The PDK used here is ASAP7 with modified .lib files: the timing, capacitance and power values were changed, while the .lef, .gds and wire RC files are unchanged. All results below are for the modified .lib, and differ from what the original PDK gives.

[src/rtl/seq_alu_if.sv]
// Handshake and result bundle between the controller and the registered ALU.
// The controller drives start/op/a/b, and the ALU returns its status and results.
interface seq_alu_if #(
    parameter int WIDTH = 16
);
    logic             start;
    logic [2:0]       op;
    logic [WIDTH-1:0] a;
    logic [WIDTH-1:0] b;
    logic             busy;
    logic             done;
    logic [WIDTH-1:0] result;
    logic [WIDTH-1:0] result_hi;
    logic             zero;
    logic             neg;
    logic             carry;
    logic             ovf;

    modport master (
        output start, op, a, b,
        input  busy, done, result, result_hi, zero, neg, carry, ovf
    );

    modport slave (
        input  start, op, a, b,
        output busy, done, result, result_hi, zero, neg, carry, ovf
    );
endinterface

[src/rtl/seq_alu.sv]
// Registered ALU with a start/done handshake and status flags.
// Signed multiply is done as WIDTH shift-add steps on magnitudes, followed by a sign fix-up.
module seq_alu #(
    parameter int WIDTH = 16
) (
    input  logic       clk,
    input  logic       rst,
    seq_alu_if.slave   bus
);
    localparam int CW = $clog2(WIDTH + 1);

    localparam logic [2:0] OP_ADD = 3'b001;
    localparam logic [2:0] OP_SUB = 3'b010;
    localparam logic [2:0] OP_AND = 3'b011;
    localparam logic [2:0] OP_OR  = 3'b100;
    localparam logic [2:0] OP_NOT = 3'b101;
    localparam logic [2:0] OP_MUL = 3'b110;

    typedef enum logic [1:0] {IDLE, MUL, FIX} state_t;

    state_t               state_q, state_d;
    logic [2*WIDTH-1:0]   mcand_q, mcand_d;
    logic [2*WIDTH-1:0]   acc_q, acc_d;
    logic [WIDTH-1:0]     mplier_q, mplier_d;
    logic [CW-1:0]        cnt_q, cnt_d;
    logic                 sign_q, sign_d;
    logic [WIDTH-1:0]     result_q, result_d;
    logic [WIDTH-1:0]     result_hi_q, result_hi_d;
    logic                 zero_q, zero_d;
    logic                 neg_q, neg_d;
    logic                 carry_q, carry_d;
    logic                 ovf_q, ovf_d;
    logic                 done_q, done_d;

    logic [WIDTH-1:0]     abs_a, abs_b;
    logic [WIDTH-1:0]     add_b;
    logic [WIDTH:0]       sum_w;
    logic [2*WIDTH-1:0]   prod;
    logic [WIDTH-1:0]     alu_res;
    logic                 alu_carry, alu_ovf;

    // Negating the most negative value yields 2^(W-1), which is still correct when read as unsigned.
    assign abs_a = bus.a[WIDTH-1] ? -bus.a : bus.a;
    assign abs_b = bus.b[WIDTH-1] ? -bus.b : bus.b;
    assign prod  = sign_q ? -acc_q : acc_q;

    // Subtraction is computed as a + ~b + 1, so one adder serves both add and sub.
    assign add_b = (bus.op == OP_SUB) ? ~bus.b : bus.b;
    assign sum_w = {1'b0, bus.a} + {1'b0, add_b} + {{WIDTH{1'b0}}, (bus.op == OP_SUB)};

    always_comb begin
        alu_res   = '0;
        alu_carry = 1'b0;
        alu_ovf   = 1'b0;
        case (bus.op)
            OP_ADD, OP_SUB: begin
                alu_res   = sum_w[WIDTH-1:0];
                alu_carry = sum_w[WIDTH];
                alu_ovf   = (bus.a[WIDTH-1] == add_b[WIDTH-1]) &&
                            (sum_w[WIDTH-1] != bus.a[WIDTH-1]);
            end
            OP_AND:  alu_res = bus.a & bus.b;
            OP_OR:   alu_res = bus.a | bus.b;
            OP_NOT:  alu_res = ~bus.b;
            default: alu_res = '0;
        endcase
    end

    always_comb begin
        state_d     = state_q;
        mcand_d     = mcand_q;
        acc_d       = acc_q;
        mplier_d    = mplier_q;
        cnt_d       = cnt_q;
        sign_d      = sign_q;
        result_d    = result_q;
        result_hi_d = result_hi_q;
        zero_d      = zero_q;
        neg_d       = neg_q;
        carry_d     = carry_q;
        ovf_d       = ovf_q;
        done_d      = 1'b0;

        case (state_q)
            IDLE: begin
                if (bus.start) begin
                    if (bus.op == OP_MUL) begin
                        mcand_d  = {{WIDTH{1'b0}}, abs_a};
                        mplier_d = abs_b;
                        sign_d   = bus.a[WIDTH-1] ^ bus.b[WIDTH-1];
                        acc_d    = '0;
                        cnt_d    = '0;
                        state_d  = MUL;
                    end else begin
                        result_d    = alu_res;
                        result_hi_d = {WIDTH{alu_res[WIDTH-1]}};
                        zero_d      = (alu_res == '0);
                        neg_d       = alu_res[WIDTH-1];
                        carry_d     = alu_carry;
                        ovf_d       = alu_ovf;
                        done_d      = 1'b1;
                    end
                end
            end
            MUL: begin
                acc_d    = acc_q + (mplier_q[0] ? mcand_q : '0);
                mcand_d  = mcand_q << 1;
                mplier_d = mplier_q >> 1;
                cnt_d    = cnt_q + CW'(1);
                if (cnt_q == CW'(WIDTH - 1)) begin
                    state_d = FIX;
                end
            end
            FIX: begin
                result_d    = prod[WIDTH-1:0];
                result_hi_d = prod[2*WIDTH-1:WIDTH];
                zero_d      = (prod[WIDTH-1:0] == '0);
                neg_d       = prod[WIDTH-1];
                carry_d     = 1'b0;
                ovf_d       = (prod[2*WIDTH-1:WIDTH] != {WIDTH{prod[WIDTH-1]}});
                done_d      = 1'b1;
                state_d     = IDLE;
            end
            default: state_d = IDLE;
        endcase
    end

    always_ff @(posedge clk or posedge rst) begin
        if (rst) begin
            state_q     <= IDLE;
            mcand_q     <= '0;
            acc_q       <= '0;
            mplier_q    <= '0;
            cnt_q       <= '0;
            sign_q      <= 1'b0;
            result_q    <= '0;
            result_hi_q <= '0;
            zero_q      <= 1'b1;
            neg_q       <= 1'b0;
            carry_q     <= 1'b0;
            ovf_q       <= 1'b0;
            done_q      <= 1'b0;
        end else begin
            state_q     <= state_d;
            mcand_q     <= mcand_d;
            acc_q       <= acc_d;
            mplier_q    <= mplier_d;
            cnt_q       <= cnt_d;
            sign_q      <= sign_d;
            result_q    <= result_d;
            result_hi_q <= result_hi_d;
            zero_q      <= zero_d;
            neg_q       <= neg_d;
            carry_q     <= carry_d;
            ovf_q       <= ovf_d;
            done_q      <= done_d;
        end
    end

    assign bus.busy      = (state_q != IDLE);
    assign bus.done      = done_q;
    assign bus.result    = result_q;
    assign bus.result_hi = result_hi_q;
    assign bus.zero      = zero_q;
    assign bus.neg       = neg_q;
    assign bus.carry     = carry_q;
    assign bus.ovf       = ovf_q;
endmodule
[src/flat_wrapper.sv]
// flat-port wrapper written by rule: the top's interface ports become plain ports
module seq_alu_flat 
#(
    parameter int WIDTH = 16
)
  (clk, rst, bus_start, bus_op, bus_a, bus_b, bus_busy, bus_done, bus_result, bus_result_hi, bus_zero, bus_neg, bus_carry, bus_ovf);
  seq_alu_if #(.WIDTH(WIDTH)) bus_i ();
  input  logic clk;
  input  logic rst;
  input wire logic [$bits(bus_i.start)-1:0] bus_start;
  input wire logic [$bits(bus_i.op)-1:0] bus_op;
  input wire logic [$bits(bus_i.a)-1:0] bus_a;
  input wire logic [$bits(bus_i.b)-1:0] bus_b;
  output wire logic [$bits(bus_i.busy)-1:0] bus_busy;
  output wire logic [$bits(bus_i.done)-1:0] bus_done;
  output wire logic [$bits(bus_i.result)-1:0] bus_result;
  output wire logic [$bits(bus_i.result_hi)-1:0] bus_result_hi;
  output wire logic [$bits(bus_i.zero)-1:0] bus_zero;
  output wire logic [$bits(bus_i.neg)-1:0] bus_neg;
  output wire logic [$bits(bus_i.carry)-1:0] bus_carry;
  output wire logic [$bits(bus_i.ovf)-1:0] bus_ovf;
  assign bus_i.start = bus_start;
  assign bus_i.op = bus_op;
  assign bus_i.a = bus_a;
  assign bus_i.b = bus_b;
  assign bus_busy = bus_i.busy;
  assign bus_done = bus_i.done;
  assign bus_result = bus_i.result;
  assign bus_result_hi = bus_i.result_hi;
  assign bus_zero = bus_i.zero;
  assign bus_neg = bus_i.neg;
  assign bus_carry = bus_i.carry;
  assign bus_ovf = bus_i.ovf;
  seq_alu #(.WIDTH(WIDTH)) u_core (.clk(clk), .rst(rst), .bus(bus_i));
endmodule
[config.mk]
export PLATFORM = asap7
export DESIGN_NAME = seq_alu_flat
export DESIGN_NICKNAME = d
export VERILOG_FILES = /design/src/rtl/seq_alu_if.sv /design/src/rtl/seq_alu.sv /design/src/flat_wrapper.sv
export SDC_FILE = /design/constraint.sdc
export NUM_CORES = 1
export LEC_CHECK = 0
export ABC_AREA = 1
export BC_NLDM_LIB_FILES = /design/modified/asap7sc7p5t_AO_RVT_FF_nldm_211120.lib /design/modified/asap7sc7p5t_INVBUF_RVT_FF_nldm_220122.lib /design/modified/asap7sc7p5t_OA_RVT_FF_nldm_211120.lib /design/modified/asap7sc7p5t_SIMPLE_RVT_FF_nldm_211120.lib /design/modified/asap7sc7p5t_SEQ_RVT_FF_nldm_220123.lib
export BUFFER_PORTS_ARGS = -buffer_cell BUFx4_ASAP7_75t_R
export CORE_MARGIN = 1
export CORE_UTILIZATION = 30
export CORNER = BC
export DETAILED_ROUTE_END_ITERATION = 16
export GPL_ROUTABILITY_DRIVEN = 0
export PLACE_DENSITY = 0.57
export RECOVER_POWER = 100
export SLEW_MARGIN = 20
export SYNTH_ARGS = -nofsm -noshare
export SYNTH_HDL_FRONTEND = slang
export SYNTH_SLANG_ARGS = --single-unit
[constraint.sdc]
# times in ps, capacitances in fF
create_clock -name clk -period 392 [get_ports clk]
set_clock_uncertainty 20 [all_clocks]
set_input_delay 19.6 -clock clk [delete_from_list [all_inputs] [get_ports clk]]
set_output_delay 19.6 -clock clk [all_outputs]
set_load 2 [all_outputs]
[asap7_excerpts/config.mk]
# Excerpt of asap7/config.mk
# The design's config.mk overrides what is set with ?=.
export DONT_USE_CELLS          = *x1p*_ASAP7* *xp*_ASAP7*
export DONT_USE_CELLS          += SDF* ICG*
export MIN_ROUTING_LAYER       ?= M2
export MIN_CLK_ROUTING_LAYER   ?= M4
export MAX_ROUTING_LAYER       ?= M7
[asap7_excerpts/tech.lef]
# Excerpt of asap7/lef/asap7_tech_1x_201209.lef
LAYER M1
  TYPE ROUTING ;
  DIRECTION VERTICAL ;
  PITCH 0.036 ;
  WIDTH 0.018 ;
END M1
LAYER M2
  TYPE ROUTING ;
  DIRECTION HORIZONTAL ;
  WIDTH 0.018 ;
  PITCH 0.045 0.036 ;
END M2
LAYER M3
  TYPE ROUTING ;
  DIRECTION VERTICAL ;
  PITCH 0.036 ;
  WIDTH 0.018 ;
END M3
LAYER M4
  TYPE ROUTING ;
  DIRECTION HORIZONTAL ;
  PITCH 0.048 ;
  WIDTH 0.024 ;
END M4
LAYER M5
  TYPE ROUTING ;
  DIRECTION VERTICAL ;
  PITCH 0.048 ;
  WIDTH 0.024 ;
END M5
LAYER M6
  TYPE ROUTING ;
  DIRECTION HORIZONTAL ;
  PITCH 0.064 ;
  WIDTH 0.032 ;
END M6
LAYER M7
  TYPE ROUTING ;
  DIRECTION VERTICAL ;
  PITCH 0.064 ;
  WIDTH 0.032 ;
  TYPE ROUTING ;
  DIRECTION VERTICAL ;
END M7
# Excerpt of asap7/lef/asap7sc7p5t_28_R_1x_220121a.lef
SITE asap7sc7p5t
  CLASS CORE ;
  SIZE 0.054 BY 0.270 ;
END asap7sc7p5t
[asap7_excerpts/setRC.tcl]
# Excerpt of asap7/setRC.tcl
# Resistance in kohm and capacitance in fF, per um of wire. Final timing uses extracted values instead.
set_layer_rc -layer M2 -resistance 4.62311E-02 -capacitance 1.84542E-01
set_layer_rc -layer M3 -resistance 3.63251E-02 -capacitance 1.53955E-01
set_layer_rc -layer M4 -resistance 2.03083E-02 -capacitance 1.89434E-01
set_layer_rc -layer M5 -resistance 1.93005E-02 -capacitance 1.71593E-01
set_layer_rc -layer M6 -resistance 1.18619E-02 -capacitance 1.76146E-01
set_layer_rc -layer M7 -resistance 1.25311E-02 -capacitance 1.47030E-01
set_wire_rc -signal -resistance 3.23151E-02 -capacitance 1.73323E-01
set_wire_rc -clock -resistance 5.13971E-02 -capacitance 1.44549E-01
[asap7_excerpts/modified/cells.lib]
/* modified .lib: these are not the original PDK's values */
/* Excerpt of the modified library that the flow read. Cells: for some kinds of gate, the type with
   the most instances after synthesis of the first run. It also covers part of the worst setup path
   after synthesis of the first run. Delay tables are given for some arcs of that path, cut to the
   rows and columns near its slews and loads. The other tables are samples, cut to their first index
   points. Units and nominal conditions, the same in each file, are given once. Everything else is
   left out. */
/* /design/modified/asap7sc7p5t_AO_RVT_FF_nldm_211120.lib (modified) */
library (asap7sc7p5t_AO_RVT_FF_nldm_211120) {
  delay_model : table_lookup;
  capacitive_load_unit (1,ff);
  leakage_power_unit : "1pW";
  time_unit : "1ps";
  voltage_unit : "1V";
  nom_voltage : 0.77;
  lu_table_template (delay_template_7x7_x1) {
    variable_1 : input_net_transition;
    variable_2 : total_output_net_capacitance;
  }
  cell (AO21x1_ASAP7_75t_R) {
    area : 0.08748;
    leakage_power () {
      value : 59.871;
    }
    pin (Y) {
      direction : output;
      function : "(A1 * A2) + (B)";
      max_capacitance : 46.08;
      timing () {
        related_pin : "A1";
        timing_sense : positive_unate;
        timing_type : combinational;
        cell_rise (delay_template_7x7_x1) {
          index_1 ("5, 10");
          index_2 ("0.72, 1.44, 2.88");
          values ( \
            "16.8585, 19.9686, 25.5391", \
            "18.0589, 21.174, 26.7372" \
          );
        }
      }
    }
    pin (A1) {
      direction : input;
      capacitance : 0.514607;
      rise_capacitance : 0.514607;
      fall_capacitance : 0.507626;
    }
    pin (A2) {
      direction : input;
      capacitance : 0.526364;
      rise_capacitance : 0.526364;
      fall_capacitance : 0.526221;
    }
    pin (B) {
      direction : input;
      capacitance : 0.526604;
      rise_capacitance : 0.520259;
      fall_capacitance : 0.526604;
    }
  }
}
/* /design/modified/asap7sc7p5t_INVBUF_RVT_FF_nldm_220122.lib (modified) */
library (asap7sc7p5t_INVBUF_RVT_FF_nldm_211120) {
  lu_table_template (delay_template_7x7_x1) {
    variable_1 : input_net_transition;
    variable_2 : total_output_net_capacitance;
  }
  cell (BUFx2_ASAP7_75t_R) {
    area : 0.0729;
    leakage_power () {
      value : 54.7965;
    }
    pin (Y) {
      direction : output;
      function : "A";
      max_capacitance : 92.16;
      timing () {
        related_pin : "A";
        timing_sense : positive_unate;
        timing_type : combinational;
        cell_rise (delay_template_7x7_x1) {
          index_1 ("5, 10");
          index_2 ("1.44, 2.88");
          values ( \
            "15.0146, 17.7206", \
            "16.8187, 19.5178" \
          );
        }
      }
    }
    pin (A) {
      direction : input;
      capacitance : 0.715532;
      rise_capacitance : 0.715532;
      fall_capacitance : 0.715115;
    }
  }
  cell (INVx1_ASAP7_75t_R) {
    area : 0.04374;
    leakage_power () {
      value : 24.136;
    }
    pin (Y) {
      direction : output;
      function : "!A";
      max_capacitance : 46.08;
      timing () {
        related_pin : "A";
        timing_sense : negative_unate;
        timing_type : combinational;
        cell_rise (delay_template_7x7_x1) {
          index_1 ("20, 40, 80");
          index_2 ("5.76, 11.52");
          values ( \
            "19.6527, 32.1307", \
            "25.4051, 38.081", \
            "34.1987, 49.5456" \
          );
        }
      }
    }
    pin (A) {
      direction : input;
      capacitance : 0.813622;
      rise_capacitance : 0.813577;
      fall_capacitance : 0.813622;
    }
  }
}
/* /design/modified/asap7sc7p5t_OA_RVT_FF_nldm_211120.lib (modified) */
library (asap7sc7p5t_OA_RVT_FF_nldm_211120) {
  lu_table_template (delay_template_7x7_x1) {
    variable_1 : input_net_transition;
    variable_2 : total_output_net_capacitance;
  }
  power_lut_template (power_template_7x7_x1) {
    variable_1 : input_transition_time;
    variable_2 : total_output_net_capacitance;
  }
  cell (OAI21x1_ASAP7_75t_R) {
    area : 0.11664;
    leakage_power () {
      value : 34.7983;
    }
    pin (Y) {
      direction : output;
      function : "(!A1 * !A2) + (!B)";
      max_capacitance : 46.08;
      timing () {
        related_pin : "A1";
        timing_sense : negative_unate;
        timing_type : combinational;
        cell_rise (delay_template_7x7_x1) {
          index_1 ("10, 20");
          index_2 ("0.72, 1.44");
          values ( \
            "9.85988, 11.8966", \
            "12.5733, 15.0925" \
          );
        }
      }
      internal_power () {
        related_pin : "B";
        when : "(!A1 * A2)";
        rise_power (power_template_7x7_x1) {
          index_1 ("5, 10");
          index_2 ("0.72, 1.44, 2.88");
          values ( \
            "0.327282, 0.33361, 0.342412", \
            "0.3197, 0.323518, 0.331587" \
          );
        }
      }
    }
    pin (A1) {
      direction : input;
      capacitance : 1.18964;
      rise_capacitance : 1.18964;
      fall_capacitance : 1.17592;
    }
    pin (A2) {
      direction : input;
      capacitance : 1.03576;
      rise_capacitance : 1.03451;
      fall_capacitance : 1.03576;
    }
    pin (B) {
      direction : input;
      capacitance : 1.32373;
      rise_capacitance : 1.32314;
      fall_capacitance : 1.32373;
    }
  }
}
/* /design/modified/asap7sc7p5t_SIMPLE_RVT_FF_nldm_211120.lib (modified) */
library (asap7sc7p5t_SIMPLE_RVT_FF_nldm_250407) {
  lu_table_template (delay_template_7x7) {
    variable_1 : input_net_transition;
    variable_2 : total_output_net_capacitance;
  }
  power_lut_template (power_template_7x7) {
    variable_1 : input_transition_time;
    variable_2 : total_output_net_capacitance;
  }
  cell (AND3x1_ASAP7_75t_R) {
    area : 0.08748;
    cell_leakage_power : 28.3722;
    leakage_power () {
      value : 28.3722;
    }
    pin (Y) {
      direction : output;
      function : "(A * B * C)";
      max_capacitance : 46.08;
    }
    pin (A) {
      direction : input;
      capacitance : 0.529191;
      rise_capacitance : 0.528462;
      fall_capacitance : 0.529191;
    }
    pin (B) {
      direction : input;
      capacitance : 0.496082;
      rise_capacitance : 0.496082;
      fall_capacitance : 0.487034;
    }
    pin (C) {
      direction : input;
      capacitance : 0.522788;
      rise_capacitance : 0.522788;
      fall_capacitance : 0.513117;
    }
  }
  cell (AND4x1_ASAP7_75t_R) {
    area : 0.10206;
    pin (Y) {
      direction : output;
      function : "(A * B * C * D)";
      max_capacitance : 46.08;
      timing () {
        related_pin : "A";
        timing_sense : positive_unate;
        timing_type : combinational;
        cell_rise (delay_template_7x7) {
          index_1 ("20, 40, 80");
          index_2 ("1.44, 2.88");
          values ( \
            "24.8844, 29.5566", \
            "28.6075, 33.4152", \
            "33.9478, 38.659" \
          );
        }
      }
    }
    pin (A) {
      direction : input;
      capacitance : 0.532648;
      rise_capacitance : 0.531674;
      fall_capacitance : 0.532648;
    }
    pin (B) {
      direction : input;
      capacitance : 0.497226;
      rise_capacitance : 0.497226;
      fall_capacitance : 0.488686;
    }
    pin (C) {
      direction : input;
      capacitance : 0.49581;
      rise_capacitance : 0.49581;
      fall_capacitance : 0.486512;
    }
    pin (D) {
      direction : input;
      capacitance : 0.510345;
      rise_capacitance : 0.510345;
      fall_capacitance : 0.500457;
    }
  }
  cell (FAx1_ASAP7_75t_R) {
    area : 0.20412;
    cell_leakage_power : 59.6263;
    leakage_power () {
      value : 59.6263;
    }
    pin (CON) {
      direction : output;
      function : "(!A * !B) + (!A * !CI) + (!B * !CI)";
      max_capacitance : 46.08;
      timing () {
        related_pin : "A";
        timing_sense : negative_unate;
        timing_type : combinational;
        cell_rise (delay_template_7x7) {
          index_1 ("5, 10, 20");
          index_2 ("0.72, 1.44, 2.88");
          values ( \
            "16.8553, 21.3912, 30.3632", \
            "18.4805, 23.0316, 32.0303", \
            "21.4534, 26.0042, 35.0256" \
          );
        }
      }
    }
    pin (SN) {
      direction : output;
      function : "(A * B * !CI) + (A * !B * CI) + (!A * B * CI) + (!A * !B * !CI)";
      max_capacitance : 46.08;
    }
    pin (A) {
      direction : input;
      capacitance : 1.73679;
      rise_capacitance : 1.73679;
      fall_capacitance : 1.73519;
    }
    pin (B) {
      direction : input;
      capacitance : 1.90568;
      rise_capacitance : 1.9029;
      fall_capacitance : 1.90568;
    }
    pin (CI) {
      direction : input;
      capacitance : 1.4036;
      rise_capacitance : 1.40168;
      fall_capacitance : 1.4036;
    }
  }
  cell (NAND2x1_ASAP7_75t_R) {
    area : 0.08748;
    cell_leakage_power : 51.116;
    leakage_power () {
      value : 51.116;
    }
    pin (Y) {
      direction : output;
      function : "(!A) + (!B)";
      max_capacitance : 46.08;
      internal_power () {
        related_pin : "B";
        rise_power (power_template_7x7) {
          index_1 ("5, 10, 20");
          index_2 ("0.72, 1.44");
          values ( \
            "0.163165, 0.178392", \
            "0.148816, 0.162027", \
            "0.143743, 0.151647" \
          );
        }
      }
    }
    pin (A) {
      direction : input;
      capacitance : 1.24083;
      rise_capacitance : 1.24083;
      fall_capacitance : 1.20211;
    }
    pin (B) {
      direction : input;
      capacitance : 1.24263;
      rise_capacitance : 1.24078;
      fall_capacitance : 1.24263;
    }
  }
  cell (NAND3x1_ASAP7_75t_R) {
    area : 0.16038;
    pin (Y) {
      direction : output;
      function : "(!A) + (!B) + (!C)";
      max_capacitance : 46.08;
      timing () {
        related_pin : "A";
        timing_sense : negative_unate;
        timing_type : combinational;
        cell_fall (delay_template_7x7) {
          index_1 ("5, 10, 20, 40, 80");
          index_2 ("1.44, 2.88, 5.76");
          values ( \
            "5.90719, 8.40915, 13.3189", \
            "7.10467, 9.62331, 14.5563", \
            "8.66897, 11.8679, 17.0567", \
            "10.5025, 14.7315, 21.3781", \
            "12.3056, 17.9437, 26.7934" \
          );
        }
      }
    }
    pin (A) {
      direction : input;
      capacitance : 1.63378;
      rise_capacitance : 1.62871;
      fall_capacitance : 1.63378;
    }
    pin (B) {
      direction : input;
      capacitance : 1.58925;
      rise_capacitance : 1.58925;
      fall_capacitance : 1.53764;
    }
    pin (C) {
      direction : input;
      capacitance : 1.53342;
      rise_capacitance : 1.53342;
      fall_capacitance : 1.47627;
    }
  }
  cell (NOR2x1_ASAP7_75t_R) {
    area : 0.08748;
    cell_leakage_power : 31.6523;
    leakage_power () {
      value : 31.6523;
    }
    pin (Y) {
      direction : output;
      function : "(!A * !B)";
      max_capacitance : 46.08;
      timing () {
        related_pin : "A";
        timing_sense : negative_unate;
        timing_type : combinational;
        cell_rise (delay_template_7x7) {
          index_1 ("20, 40, 80");
          index_2 ("1.44, 2.88");
          values ( \
            "15.7689, 21.2372", \
            "19.2752, 25.8175", \
            "23.8085, 32.1263" \
          );
        }
      }
    }
    pin (A) {
      direction : input;
      capacitance : 1.08944;
      rise_capacitance : 1.05275;
      fall_capacitance : 1.08944;
    }
    pin (B) {
      direction : input;
      capacitance : 1.10419;
      rise_capacitance : 1.10419;
      fall_capacitance : 1.10223;
    }
  }
  cell (OR2x2_ASAP7_75t_R) {
    area : 0.08748;
    cell_leakage_power : 41.6516;
    leakage_power () {
      value : 41.6516;
    }
    pin (Y) {
      direction : output;
      function : "(A) + (B)";
      max_capacitance : 92.16;
      timing () {
        related_pin : "A";
        timing_sense : positive_unate;
        timing_type : combinational;
        cell_rise (delay_template_7x7) {
          index_1 ("5, 10, 20");
          index_2 ("1.44, 2.88, 5.76");
          values ( \
            "21.5684, 25.1249, 31.3946", \
            "23.925, 27.4723, 33.7536", \
            "28.3667, 31.9139, 38.1785" \
          );
        }
      }
    }
    pin (A) {
      direction : input;
      capacitance : 0.476519;
      rise_capacitance : 0.466054;
      fall_capacitance : 0.476519;
    }
    pin (B) {
      direction : input;
      capacitance : 0.474795;
      rise_capacitance : 0.474795;
      fall_capacitance : 0.474321;
    }
  }
  cell (TIEHIx1_ASAP7_75t_R) {
    area : 0.04374;
    cell_leakage_power : 0.527556;
    leakage_power () {
      value : 0.527556;
    }
    pin (H) {
      direction : output;
      function : "1";
    }
  }
  cell (XOR2x2_ASAP7_75t_R) {
    area : 0.16038;
    cell_leakage_power : 77.2828;
    leakage_power () {
      value : 77.2828;
    }
    pin (Y) {
      direction : output;
      function : "(A * !B) + (!A * B)";
      max_capacitance : 92.16;
      timing () {
        related_pin : "A";
        timing_sense : non_unate;
        timing_type : combinational;
        cell_rise (delay_template_7x7) {
          index_1 ("5, 10");
          index_2 ("1.44, 2.88");
          values ( \
            "32.3898, 36.0148", \
            "34.4473, 38.0781" \
          );
        }
      }
    }
    pin (A) {
      direction : input;
      capacitance : 0.995826;
      rise_capacitance : 0.918719;
      fall_capacitance : 0.995826;
    }
    pin (B) {
      direction : input;
      capacitance : 1.08174;
      rise_capacitance : 1.08174;
      fall_capacitance : 1.0752;
    }
  }
}
/* /design/modified/asap7sc7p5t_SEQ_RVT_FF_nldm_220123.lib (modified) */
library (asap7sc7p5t_SEQ_RVT_FF_nldm_220123) {
  lu_table_template (delay_template_7x7) {
    variable_1 : input_net_transition;
    variable_2 : total_output_net_capacitance;
  }
  power_lut_template (passive_power_template_7x1) {
    variable_1 : input_transition_time;
  }
  cell (DFFASRHQNx1_ASAP7_75t_R) {
    area : 0.37908;
    leakage_power () {
      value : 95.3355;
    }
    pin (QN) {
      direction : output;
      function : "IQN";
      max_capacitance : 46.08;
      timing () {
        related_pin : "CLK";
        timing_sense : non_unate;
        timing_type : rising_edge;
        cell_rise (delay_template_7x7) {
          index_1 ("5, 10");
          index_2 ("5.76, 11.52, 23.04");
          values ( \
            "73.3383, 94.9048, 135.231", \
            "75.3373, 96.9523, 137.192" \
          );
        }
      }
    }
    pin (CLK) {
      direction : input;
      capacitance : 0.618877;
      rise_capacitance : 0.618877;
      fall_capacitance : 0.618638;
      internal_power () {
        when : "(!D * !RESETN * !SETN * !QN)";
        rise_power (passive_power_template_7x1) {
          index_1 ("5, 10, 20");
          values ( \
            "0.22746, 0.224169, 0.220981" \
          );
        }
      }
    }
    pin (D) {
      direction : input;
      capacitance : 0.766818;
      rise_capacitance : 0.766818;
      fall_capacitance : 0.763229;
    }
    pin (RESETN) {
      direction : input;
      capacitance : 0.987578;
      rise_capacitance : 0.987578;
      fall_capacitance : 0.984373;
    }
    pin (SETN) {
      direction : input;
      capacitance : 1.43229;
      rise_capacitance : 1.4294;
      fall_capacitance : 1.43229;
    }
    ff (IQN,IQNN) {
      clear : "!SETN";
      clocked_on : "CLK";
      next_state : "!D";
      preset : "!RESETN";
    }
  }
}
The following results are with the modified .lib, not the original.
### The excerpt's cells in the synthesized netlist of the first run

Instances and area:

| library cell | number | area (um^2) |
|---|---|---|
| INVx1 | 358 | 15.659 |
| NAND2x1 | 298 | 26.069 |
| AO21x1 | 158 | 13.822 |
| OAI21x1 | 137 | 15.980 |
| DFFASRHQNx1 | 124 | 47.006 |
| BUFx2 | 92 | 6.707 |
| NAND3x1 | 87 | 13.953 |
| NOR2x1 | 65 | 5.686 |
| AND3x1 | 58 | 5.074 |
| XOR2x2 | 35 | 5.613 |
| OR2x2 | 11 | 0.962 |
| AND4x1 | 4 | 0.408 |
| FAx1 | 2 | 0.408 |
| TIEHIx1 | 1 | 0.044 |
| types not in the excerpt (32) | 272 | 32.543 |
| total | 1,702 | 189.934 |

### Worst setup path after synthesis of the first run, arc by arc

Ideal clock, no wire load.

| start of the path | value |
|---|---|
| kind | register -> register |
| clock arrival at the launching flip-flop | 0.0 ps |

Arc by arc:

| library cell | pins | transitions | slew at the input (ps) | load capacitance (fF) | cell delay (ps) | arrival at the output (ps) |
|---|---|---|---|---|---|---|
| DFFASRHQNx1 | CLK->QN | rise->rise | 0.0 | 6.16 | 72.8 | 72.8 |
| NAND2x1 | B->Y | rise->fall | 60.4 | 4.54 | 21.4 | 94.3 |
| NOR2x1 | A->Y | fall->rise | 29.1 | 2.09 | 20.0 | 114.3 |
| AND4x1 | A->Y | rise->rise | 24.3 | 2.14 | 28.0 | 142.3 |
| NAND3x1 | A->Y | rise->fall | 18.7 | 3.09 | 12.0 | 154.2 |
| INVx1 | A->Y | fall->rise | 20.5 | 6.64 | 21.7 | 176.0 |
| NAND3x1 | A->Y | rise->fall | 35.0 | 4.95 | 18.5 | 194.5 |
| NAND2x1 | B->Y | fall->rise | 27.3 | 8.61 | 30.2 | 224.7 |
| NAND2x1 | B->Y | rise->fall | 49.6 | 4.56 | 20.1 | 244.8 |
| OAI21x1 | A2->Y | fall->rise | 27.3 | 1.24 | 14.3 | 259.2 |
| NAND2x1 | B->Y | rise->fall | 18.0 | 2.22 | 10.0 | 269.1 |
| NAND2x1 | B->Y | fall->rise | 13.2 | 0.81 | 7.6 | 276.7 |
| INVx1 | A->Y | rise->fall | 9.2 | 1.24 | 5.9 | 282.7 |
| NAND2x1 | B->Y | fall->rise | 7.1 | 1.05 | 6.8 | 289.4 |
| NOR2x1 | A->Y | rise->fall | 10.0 | 1.18 | 12.6 | 302.0 |
| OAI21x1 | A1->Y | fall->rise | 14.3 | 1.24 | 12.6 | 314.7 |
| NAND2x1 | B->Y | rise->fall | 16.0 | 1.24 | 7.4 | 322.1 |
| NAND2x1 | B->Y | fall->rise | 10.7 | 0.77 | 7.0 | 329.0 |

| end of the path | value |
|---|---|
| arrival time | 329.0 ps |
| data required time | 352.5 ps |
| path slack | 23.5 ps |

The following results are with the modified .lib, not the original.
==> results of run 1 <==
Yosys cell counts (11+ instances only):
cell type,n
AND2x2,22
OAI22x1,21
NAND2x1,298
NOR2x1,65
AND3x1,58
XOR2x2,35
OR2x2,11
AOI21x1,23
BUFx2,92
AO22x1,22
OA21x2,40
DFFASRHQNx1,124
OAI21x1,137
NAND3x1,87
AO21x1,158
AO32x1,54
INVx1,358
critical path, cell delays in order:
cell and delay [ps]:
BUFx2 13, BUFx4 26, INVx3 12, AND3x1 64, XOR2x2 56, NAND2x1 15
NAND2x1 14, INVx1 13, NAND2x1 12, NOR2x1 25, AOI21x1 25, NAND2x2 15
OAI21x1 10, OAI21x1 38, NAND2x1 33, NAND2x1 14
registers in the layout (all words and copies together), names as in the netlist:
| register | count |
|---|---|
| u_core.acc_q | 32 |
| u_core.bus.carry | 1 |
| u_core.bus.done | 1 |
| u_core.bus.neg | 1 |
| u_core.bus.ovf | 1 |
| u_core.bus.result | 15 |
| u_core.bus.result_hi | 16 |
| u_core.bus.zero | 1 |
| u_core.cnt_q | 5 |
| u_core.mcand_q | 32 |
| u_core.mplier_q | 16 |
| u_core.sign_q | 1 |
| u_core.state_q | 2 |
worst paths after layout:
check / to / slack (ps) / cells past startpoint
hold reg to reg: u_core.cnt_q[4]$_DFFE_PP0P_ / 29 / 1
setup / recovery: u_core.bus.result_hi[10]$_DFFE_PP0P_ / 6 / 16
min in group asynchronous: u_core.bus.result[3]$_DFFE_PP0P_ / 41 / 8
hold / removal: u_core.mcand_q[8]$_DFFE_PP0P_ / 5 / 5
max in group asynchronous: u_core.bus.zero$_DFFE_PP1P_ / 180 / 8
setup reg to reg: u_core.acc_q[31]$_DFFE_PP0P_ / 18 / 17
layout make-up:
type	instances	area, µm²
inverter	369	16.4
fill	3078	402
multi-input combinational	1106	118
clock inverter	7	0.627
tap	231	6.74
tie	124	5.42
clock buffer	25	6.58
sequential	124	47.0
timing repair buffer	244	20.7
where the power goes:
part	total, mW	switching [mW]	internal, mW
clock network	0.781	0.293	0.489
registers	0.667	0.164	0.503
logic	2.46	1.54	0.914
total	3.91	2.00	1.91
cells by family after synthesis:
family                     share of synthesized area, %
DFF                                                24.7
adders and majority gates                         0.353
and+or+nand+nor                                    30.4
buffers and inverters                              13.1
AOI/OAI and AO/OA                                  27.8
xor gates and xnor gates                           3.58
other                                            0.0230
per-stage QoR:
stage | hold WS (ps) | cell area, µm² | setup slack [ps] | utilization (%) | instances
4_1_cts | 0.116 | 222 | 16.5 | 35.5 | 2227
5_1_grt | 2.19 | 221 | 1.39 | 35.5 | 2230
3_3_place_gp | 15.1 | 205 | 15.5 | 32.9 | 2067
2_1_floorplan | 2.60 | 195 | 4.21 | - | 1825
3_5_place_dp | 14.8 | 205 | 12.3 | 32.9 | 2067
6_report | 4.64 | 221 | 6.03 | 35.5 | 2230
what timing repair did:
item,4_1_cts,5_1_grt
setup buffers,0,3
hold buffers,128,0
endpoints found under the setup margin,0,1
endpoints found under the hold margin,154,0
routing by layer:
metal	part of all wire, %	routed length (µm)	up-vias	GRT usage [%]
M7	0	0	-	0
M6	0	0	0	0
M5	1.7	85	0	1.54
M4	8.4	412	78	1.74
M3	50	2470	814	16.7
M2	40	1960	8685	19.5
M1	-	-	5939	-
cell usage in the layout, fill, tap and decap left out, drive strengths merged, types with 38 or more instances in the layout:
cell type    n
INV        376
NOR2        67
AND3        59
NAND2      303
OAI21      137
NAND3       88
XOR2        38
AO32        54
TIEHI      124
AO21       168
BUF        269
DFFASRHQN  124
OA21        40
==> results by group, run 1 <==
Critical path
  • Critical Path RT: 423 ps
  • CP Class: in2reg
  • Crit-path max FO: 13
  • Type of element capturing the critical path: flip-flop
  • Worst R2R Start: u_core.mplier_q[0]$_DFFE_PP0P_
  • Critical Path Start Type: primary input
  • Worst setup path startpoint: bus_op[0]
  • Arr. time, crit path: 417 ps

STA
  • Achievable Freq: 2590 MHz
  • Unrepaired setup endpoints after global routing: false
  • Final worst path period need: 386 ps
  • Least-Margin Pin Slew: 395 ps
  • Setup TNS: 0 ps
  • Final hold violations: 0
  • Slew Limit Fails: 55
  • Final period util: 98.5%
  • # setup viols final: 0
  • Slew margin rel.: -23.5%

Synthesis
  • Main synth FF type: DFFASRHQNx1
  • Synthesis Warnings: 1
  • Post-synth top area cell: DFFASRHQNx1
  • Distinct cells, synth: 46
  • Average cell area after synthesis: 0.112 µm²
  • Netlist Area Pre-Place: 190 µm²
  • Post-Syn Instances: 1702
  • Sequential share of the synthesized area: 24.7%
  • Synth top area share: 24.7%
  • Count of state elements after synthesis: 124
  • Async set-reset flop share out of synthesis: 100%
  • Synth area leaders: DFFASRHQNx1, NAND2x1, OAI21x1, INVx1, NAND3x1

Clock tree
  • Clock slew at reported path FFs: 12 ps
  • Root Buffer: BUFx8
  • CTS Buffer Depth: 2
  • CTS tree: built
  • H-tree depth: 4
  • Clock sinks: 124
  • CTS buffer count: 17
  • Worst-skew pair later-pin latency: 81 ps

Power and ir drop
  • Leakage: 74.1 nW
  • Power per cell area: 17600 nW/µm²
  • Max IR drop VDD: 6600 µV
  • Pwr Total: 3.91 mW

Global route
  • GRT overflow: 0
  • Largest net degree at the start of global routing: 85
  • Total GRT Usage: 8.15%
  • Number of global-route vias before repair: 14039
  • First-pass GRT wire length: 7.58 mm

Hold path
  • HP Start: bus_a[8]
  • Hold crit path type: in2reg

Floorplanning
  • Die height: 27.2 µm
  • I/O Pins: 76
  • Core area: 624 µm²
  • Full die area: 738 µm²
  • # rows: 92
  • Starting Density: 30.5%
  • Chip Width: 27.2 µm

Route
  • Vias/cell: 6.96
  • Antenna viol nets, final: 0
  • Drt drc: 0
  • Drt pass-1 iters: 4
  • Vias: 15516
  • DR WL/cell: 2.21 µm
  • Final wirelength: 4.93 mm
  • Initial detailed-routing violation count: 315

Placed design
  • Dpl hpwl: 3.86 mm
  • I/O Buffers: 75

Outcome
  • Failing checks: slew limit
  • Outcome: complete, but fails checks

Flow run
  • Maxcap violations: 0

Layout
  • Share of post-route cells with drive strength above 1: 21.3%
  • Antenna fix cells: 0
  • Fin nets: 2026
  • P&R area growth vs syn: 16.5%
Power figures use the tool's default switching activity.
==> run 2: changes to the inputs <==
CTS_BUF_LIST = BUFx8_ASAP7_75t_R   (was not set)
The following results are with the modified .lib, not the original.
==> run 2 against run 1 <==
Clock-buffer cell count fell by 6. Sequential cell count did not move. Wire length fell by 2.3%. Largest power group unchanged. Non-clock buffer count fell by 54. Via count fell by 1.7%. The run ends with capacitance limit, slew limit unresolved. Sequential power barely moved.
==> results by group, run 2 (synthesis gave the netlist of run 1 again) <==
Floorplanning
  • Full die area: 738 µm²
  • I/O Pins: 76
  • Core area: 624 µm²
  • Die height: 27.2 µm
  • Chip Width: 27.2 µm
  • # rows: 92
  • Starting Density: 30.5%

Route
  • Drt drc: 0
  • Initial detailed-routing violation count: 342
  • Vias: 15249
  • Drt pass-1 iters: 4
  • Antenna viol nets, final: 0
  • Vias/cell: 7.01
  • DR WL/cell: 2.21 µm
  • Final wirelength: 4.82 mm

Global route
  • Largest net degree at the start of global routing: 85
  • GRT overflow: 0
  • Number of global-route vias before repair: 13814
  • First-pass GRT wire length: 7.43 mm
  • Total GRT Usage: 7.99%

Placed design
  • Dpl hpwl: 3.86 mm
  • I/O Buffers: 75
  • Area after DPL: 205 µm²

Critical path
  • RR Endpoint: u_core.acc_q[30]$_DFFE_PP0P_
  • CP Class: in2reg
  • Critical Path RT: 413 ps
  • Worst setup path startpoint: bus_op[0]
  • Worst R2R Start: u_core.mplier_q[0]$_DFFE_PP0P_
  • R2R Setup Slk: 17 ps
  • Critical Path Start Type: primary input
  • Crit-path max FO: 13
  • Arr. time, crit path: 399 ps
  • Type of element capturing the critical path: flip-flop
  • FF-to-FF path depth: 16

STA
  • Achievable Freq: 2650 MHz
  • Setup TNS: 0 ps
  • Least-Margin Pin Slew: 423 ps
  • Final worst path period need: 377 ps
  • Slew Limit Fails: 54
  • Slew margin rel.: -32.1%
  • Final period util: 96.2%
  • Final hold violations: 0
  • # setup viols final: 0
  • Final Hold Slack: 4.47 ps
  • Unrepaired setup endpoints after global routing: false

Clock tree
  • CTS buffer count: 17
  • CTS Buffer Depth: 2
  • Worst-skew pair later-pin latency: 64 ps
  • Root Buffer: BUFx8
  • Post-CTS Setup Inserts: 0
  • CTS tree: built
  • Clock sinks: 124
  • Clock slew at reported path FFs: 15 ps
  • H-tree depth: 4

Layout
  • P&R area growth vs syn: 12.9%
  • Most frequent cells in the layout: INVx1, NAND2x1, AO21x1
  • Reg area: 47.0 µm²
  • Fillcell total: 3070
  • Most common cell after layout, fill and taps aside: INVx1
  • Design area: 214 µm²
  • Antenna fix cells: 0
  • Area occupied by multi-input gates: 118 µm²
  • Share of post-route cells with drive strength above 1: 18.9%
  • Largest regs: u_core.acc_q x32, u_core.mcand_q x32
  • Fin nets: 1972

Power and ir drop
  • Power per cell area: 16400 nW/µm²
  • Leakage: 70.1 nW
  • Net Sw Frac: 54.6%
  • Max IR drop VDD: 4930 µV
  • Combinational share of power: 67.8%
  • P_int: 1.60 mW
  • Net Sw Power: 1.92 mW
  • Sequential power share: 18.9%
  • Clock power frac: 13.3%

Hold path
  • Worst Hold End: u_core.mcand_q[7]$_DFFE_PP0P_
  • HP Start: bus_a[7]
  • WHS Path Cells: 4
  • Hold crit path type: in2reg

Outcome
  • Outcome: complete, but fails checks
  • Failing checks: capacitance limit, slew limit

Flow run
  • Maxcap violations: 1
## run 2: cell types whose count changed in the layout (fill, tap and decap cells not counted), sizes merged
cell  before  now
BUF      269  209
INV      376  382
## run 2: per-layer routing
layer | up-vias | routed length, µm | GRT usage, %
M7 | - | 0 | 0
M6 | 0 | 0 | 0
M5 | 0 | 88 | 1.58
M4 | 67 | 413 | 1.57
M3 | 750 | 2400 | 16.3
M2 | 8602 | 1910 | 19.2
M1 | 5830 | - | -
## run 2: critical path: stages
cell	delay, ps
BUFx4	23
INVx3	12
AND3x1	63
XOR2x2	57
NAND2x1	15
NAND2x1	14
INVx1	13
NAND2x1	12
NOR2x1	25
AOI21x1	25
NAND2x2	15
OAI21x1	10
OAI21x1	37
NAND2x1	33
NAND2x1	14
## run 2: metrics by stage
step | power (mW) | util, % | cells | worst slack, ps
6_report | 3.52 | 34.4 | 2176 | 14.8
5_1_grt | 3.68 | 34.4 | 2176 | 0.597
4_1_cts | 3.54 | 34.5 | 2176 | 17.4
3_5_place_dp | 3.02 | 32.9 | 2067 | 12.3
3_3_place_gp | 3.01 | 32.9 | 2067 | 15.5
2_1_floorplan | 2.70 | - | 1825 | 4.21
## run 2: worst max path at each step
stage / slack [ps] / cells past startpoint / to
finish: 15 / 15 / u_core.bus.result_hi[10]$_DFFE_PP0P_
floorplan: 4 / 1 / u_core.bus.zero$_DFFE_PP1P_
global placement: 16 / 15 / u_core.bus.result_hi[11]$_DFFE_PP0P_
detailed placement: 12 / 15 / u_core.bus.result_hi[11]$_DFFE_PP0P_
CTS: 17 / 16 / u_core.acc_q[30]$_DFFE_PP0P_
global route: 0.6 / 16 / u_core.acc_q[30]$_DFFE_PP0P_
## run 2: what timing repair did
item                                   4_1_cts  5_1_grt
gates resized for setup                      0        0
hold buffers                                77        0
endpoints found under the hold margin      108        0
## run 2: power by group through the flow
stage / Sequential [mW] / Combinational (mW) / Clock, mW
after global placement: 0.672 / 2.33 / 0
after global routing: 0.679 / 2.51 / 0.491
after CTS: 0.667 / 2.40 / 0.476
after detailed placement: 0.675 / 2.35 / 0
final: 0.666 / 2.39 / 0.469
after floorplan: 0.664 / 2.03 / 0
## run 2: area by class of cell
class	count	area share (%)
clock inverter	13	0.435
multi-input combinational	1106	55.0
clock buffer	19	1.55
inverter	369	7.64
tap	231	3.14
tie	124	2.53
sequential	124	21.9
timing repair buffer	190	7.81
==> run 3: changes to the inputs <==
BUFFER_PORTS_ARGS = -buffer_cell BUFx2_ASAP7_75t_R   (was -buffer_cell BUFx4_ASAP7_75t_R)
CORE_UTILIZATION = 58   (was 30)
PLACE_DENSITY = 0.89   (was 0.57)
The following results are with the modified .lib, not the original.
==> run 3 against run 2 <==
The run now ends clean. Wire length decreased by 9.0%. Sequential power about the same. Non-clock buffer count decreased by 5. Highest routed layer unchanged. Sequential cell count unchanged. Combinational power decreased by 2%. Global-route usage increased by 5.1 points. Via count increased by 2.6%. Clock-buffer cell count unchanged. Power decreased by 0.56%. Clock power increased by 3%. Critical path depth increased by 2.
==> results by group, run 3 (synthesis gave the netlist of run 1 again) <==
Power and ir drop
  • Leakage: 68.7 nW
  • Power per cell area: 16700 nW/µm²
  • Max IR drop VDD: 6620 µV

Flow run
  • Maxcap violations: 0

Route
  • Drt drc: 0
  • DR WL/cell: 2.11 µm
  • Vias/cell: 7.55
  • Initial detailed-routing violation count: 414
  • Vias: 15648
  • Antenna viol nets, final: 0
  • Drt pass-1 iters: 4
  • Final wirelength: 4.38 mm

Clock tree
  • H-tree depth: 4
  • CTS tree: built
  • Worst-skew pair later-pin latency: 64 ps
  • CTS buffer count: 17
  • CTS Buffer Depth: 2
  • Root Buffer: BUFx8
  • Clock slew at reported path FFs: 16 ps
  • Clock sinks: 124

STA
  • Setup ws final: 8.69 ps
  • Final period util: 97.8%
  • Unrepaired setup endpoints after global routing: true
  • Slew margin rel.: 25.7%
  • # setup viols final: 0
  • Achievable Freq: 2610 MHz
  • Final worst path period need: 383 ps
  • Slew Limit Fails: 0
  • Setup TNS: 0 ps
  • Final hold violations: 0
  • Least-Margin Pin Slew: 238 ps

Floorplanning
  • Starting Density: 59.1%
  • Core area: 321 µm²
  • Chip Width: 20.1 µm
  • Full die area: 404 µm²
  • Die height: 20.1 µm
  • I/O Pins: 76
  • # rows: 66

Layout
  • P&R area growth vs syn: 10.3%
  • Most frequent cells in the layout: INVx1, NAND2x1, AO21x1
  • Antenna fix cells: 0
  • Share of post-route cells with drive strength above 1: 18.7%
  • Largest regs: u_core.acc_q x32, u_core.mcand_q x32
  • Most common cell after layout, fill and taps aside: INVx1
  • Fin nets: 1967
  • Fillcell total: 1452

Global route
  • Largest net degree at the start of global routing: 68
  • First-pass GRT wire length: 6.94 mm
  • Total GRT Usage: 13.1%
  • Number of global-route vias before repair: 13991
  • GRT overflow: 0

Placed design
  • I/O Buffers: 75
  • Dpl hpwl: 3.39 mm
  • Pre-CTS WS: 13.9 ps

Critical path
  • R2R Setup Slk: 9 ps
  • Critical Path Start Type: flip-flop
  • Crit-path max FO: 23
  • Type of element capturing the critical path: flip-flop
  • CP Class: reg2reg
  • RR Endpoint: u_core.acc_q[31]$_DFFE_PP0P_
  • Arr. time, crit path: 407 ps
  • Worst R2R Start: u_core.mplier_q[0]$_DFFE_PP0P_
  • Critical Path RT: 416 ps
  • FF-to-FF path depth: 17

Hold path
  • WHS Path Cells: 4
  • HP Start: bus_a[10]
  • Worst Hold End: u_core.mcand_q[15]$_DFFE_PP0P_
  • Hold crit path type: in2reg

Outcome
  • Outcome: complete, no violations
## run 3: cell types whose count changed in the layout (fill, tap and decap cells not counted), moves of 2 or more
cell	delta
BUFx4	-75
BUFx2	+71
NAND2x1	+3
NAND2x2	-3
BUFx3	-2
INVx2	-2
INVx6	+2
## run 3: layout make-up
cell class	count	area (µm²)	share of cell area, %
Clock buffer	19	3.32	1.59
Timing Repair Buffer	185	14.4	6.85
Multi-Input combinational cell	1106	118	56.3
Clock inverter	13	1.33	0.633
Sequential cell	124	47.0	22.4
Tap cell	132	3.85	1.84
Inverter	369	16.3	7.80
Tie cell	124	5.42	2.59
## run 3: worst max path at each step
stage                                                 endpoint  depth (start not counted)  slack, ps                           start
after floorplan                    u_core.bus.zero$_DFFE_PP1P_                          1          4                             rst
after global placement            u_core.acc_q[30]$_DFFE_PP0P_                         16         21  u_core.mplier_q[0]$_DFFE_PP0P_
after detailed placement  u_core.bus.result_hi[15]$_DFFE_PP0P_                         15         14                       bus_op[0]
after CTS                         u_core.acc_q[30]$_DFFE_PP0P_                         16         10  u_core.mplier_q[0]$_DFFE_PP0P_
after global routing              u_core.acc_q[31]$_DFFE_PP0P_                         17         -1  u_core.mplier_q[0]$_DFFE_PP0P_
final                             u_core.acc_q[31]$_DFFE_PP0P_                         17          9  u_core.mplier_q[0]$_DFFE_PP0P_
## run 3: timing repair
item,4_1_cts,5_1_grt
endpoints found under the setup margin,0,2
hold buffers,77,0
endpoints found under the hold margin,85,0
gates resized for setup,0,1
setup buffers,0,2
## run 3: power by group
part | internal [mW] | switching (mW)
sequential | 0.502 | 0.167
combinational | 0.822 | 1.53
clock | 0.232 | 0.253
## run 3: critical path, stage by stage (launching register included)
cell and delay (ps):
DFFASRHQNx1 67, INVx3 23, AO21x1 38, NAND2x1 20, INVx1 14, NAND2x1 13, INVx1 7, NAND2x1 10
NOR2x1 16, NAND2x1 10, NAND2x1 11, INVx1 9, OAI21x1 12, NAND2x1 14, OAI21x1 20, AOI21x1 26
OAI21x1 12, OAI22x1 13
## run 3: per-stage QoR
step	instances	power (mW)	util (%)	area, µm²	hold WS (ps)
3_3_place_gp	1961	2.89	62.0	199	16.6
4_1_cts	2070	3.47	65.2	210	0.104
3_5_place_dp	1961	2.93	62.0	199	16.4
6_report	2072	3.50	65.2	210	4.39
5_1_grt	2072	3.62	65.2	210	2.65
2_1_floorplan	1825	2.70	-	195	2.60
## run 3: metal layers
metal  track usage [%]  wire length (µm)  up-vias
M4                4.06               706      114
M7                   0                 0        -
M2                29.8              1360     8338
M3                27.7              2230     1374
M6                   0                 0        0
M1                   -                 -     5822
M5                2.12                85        0
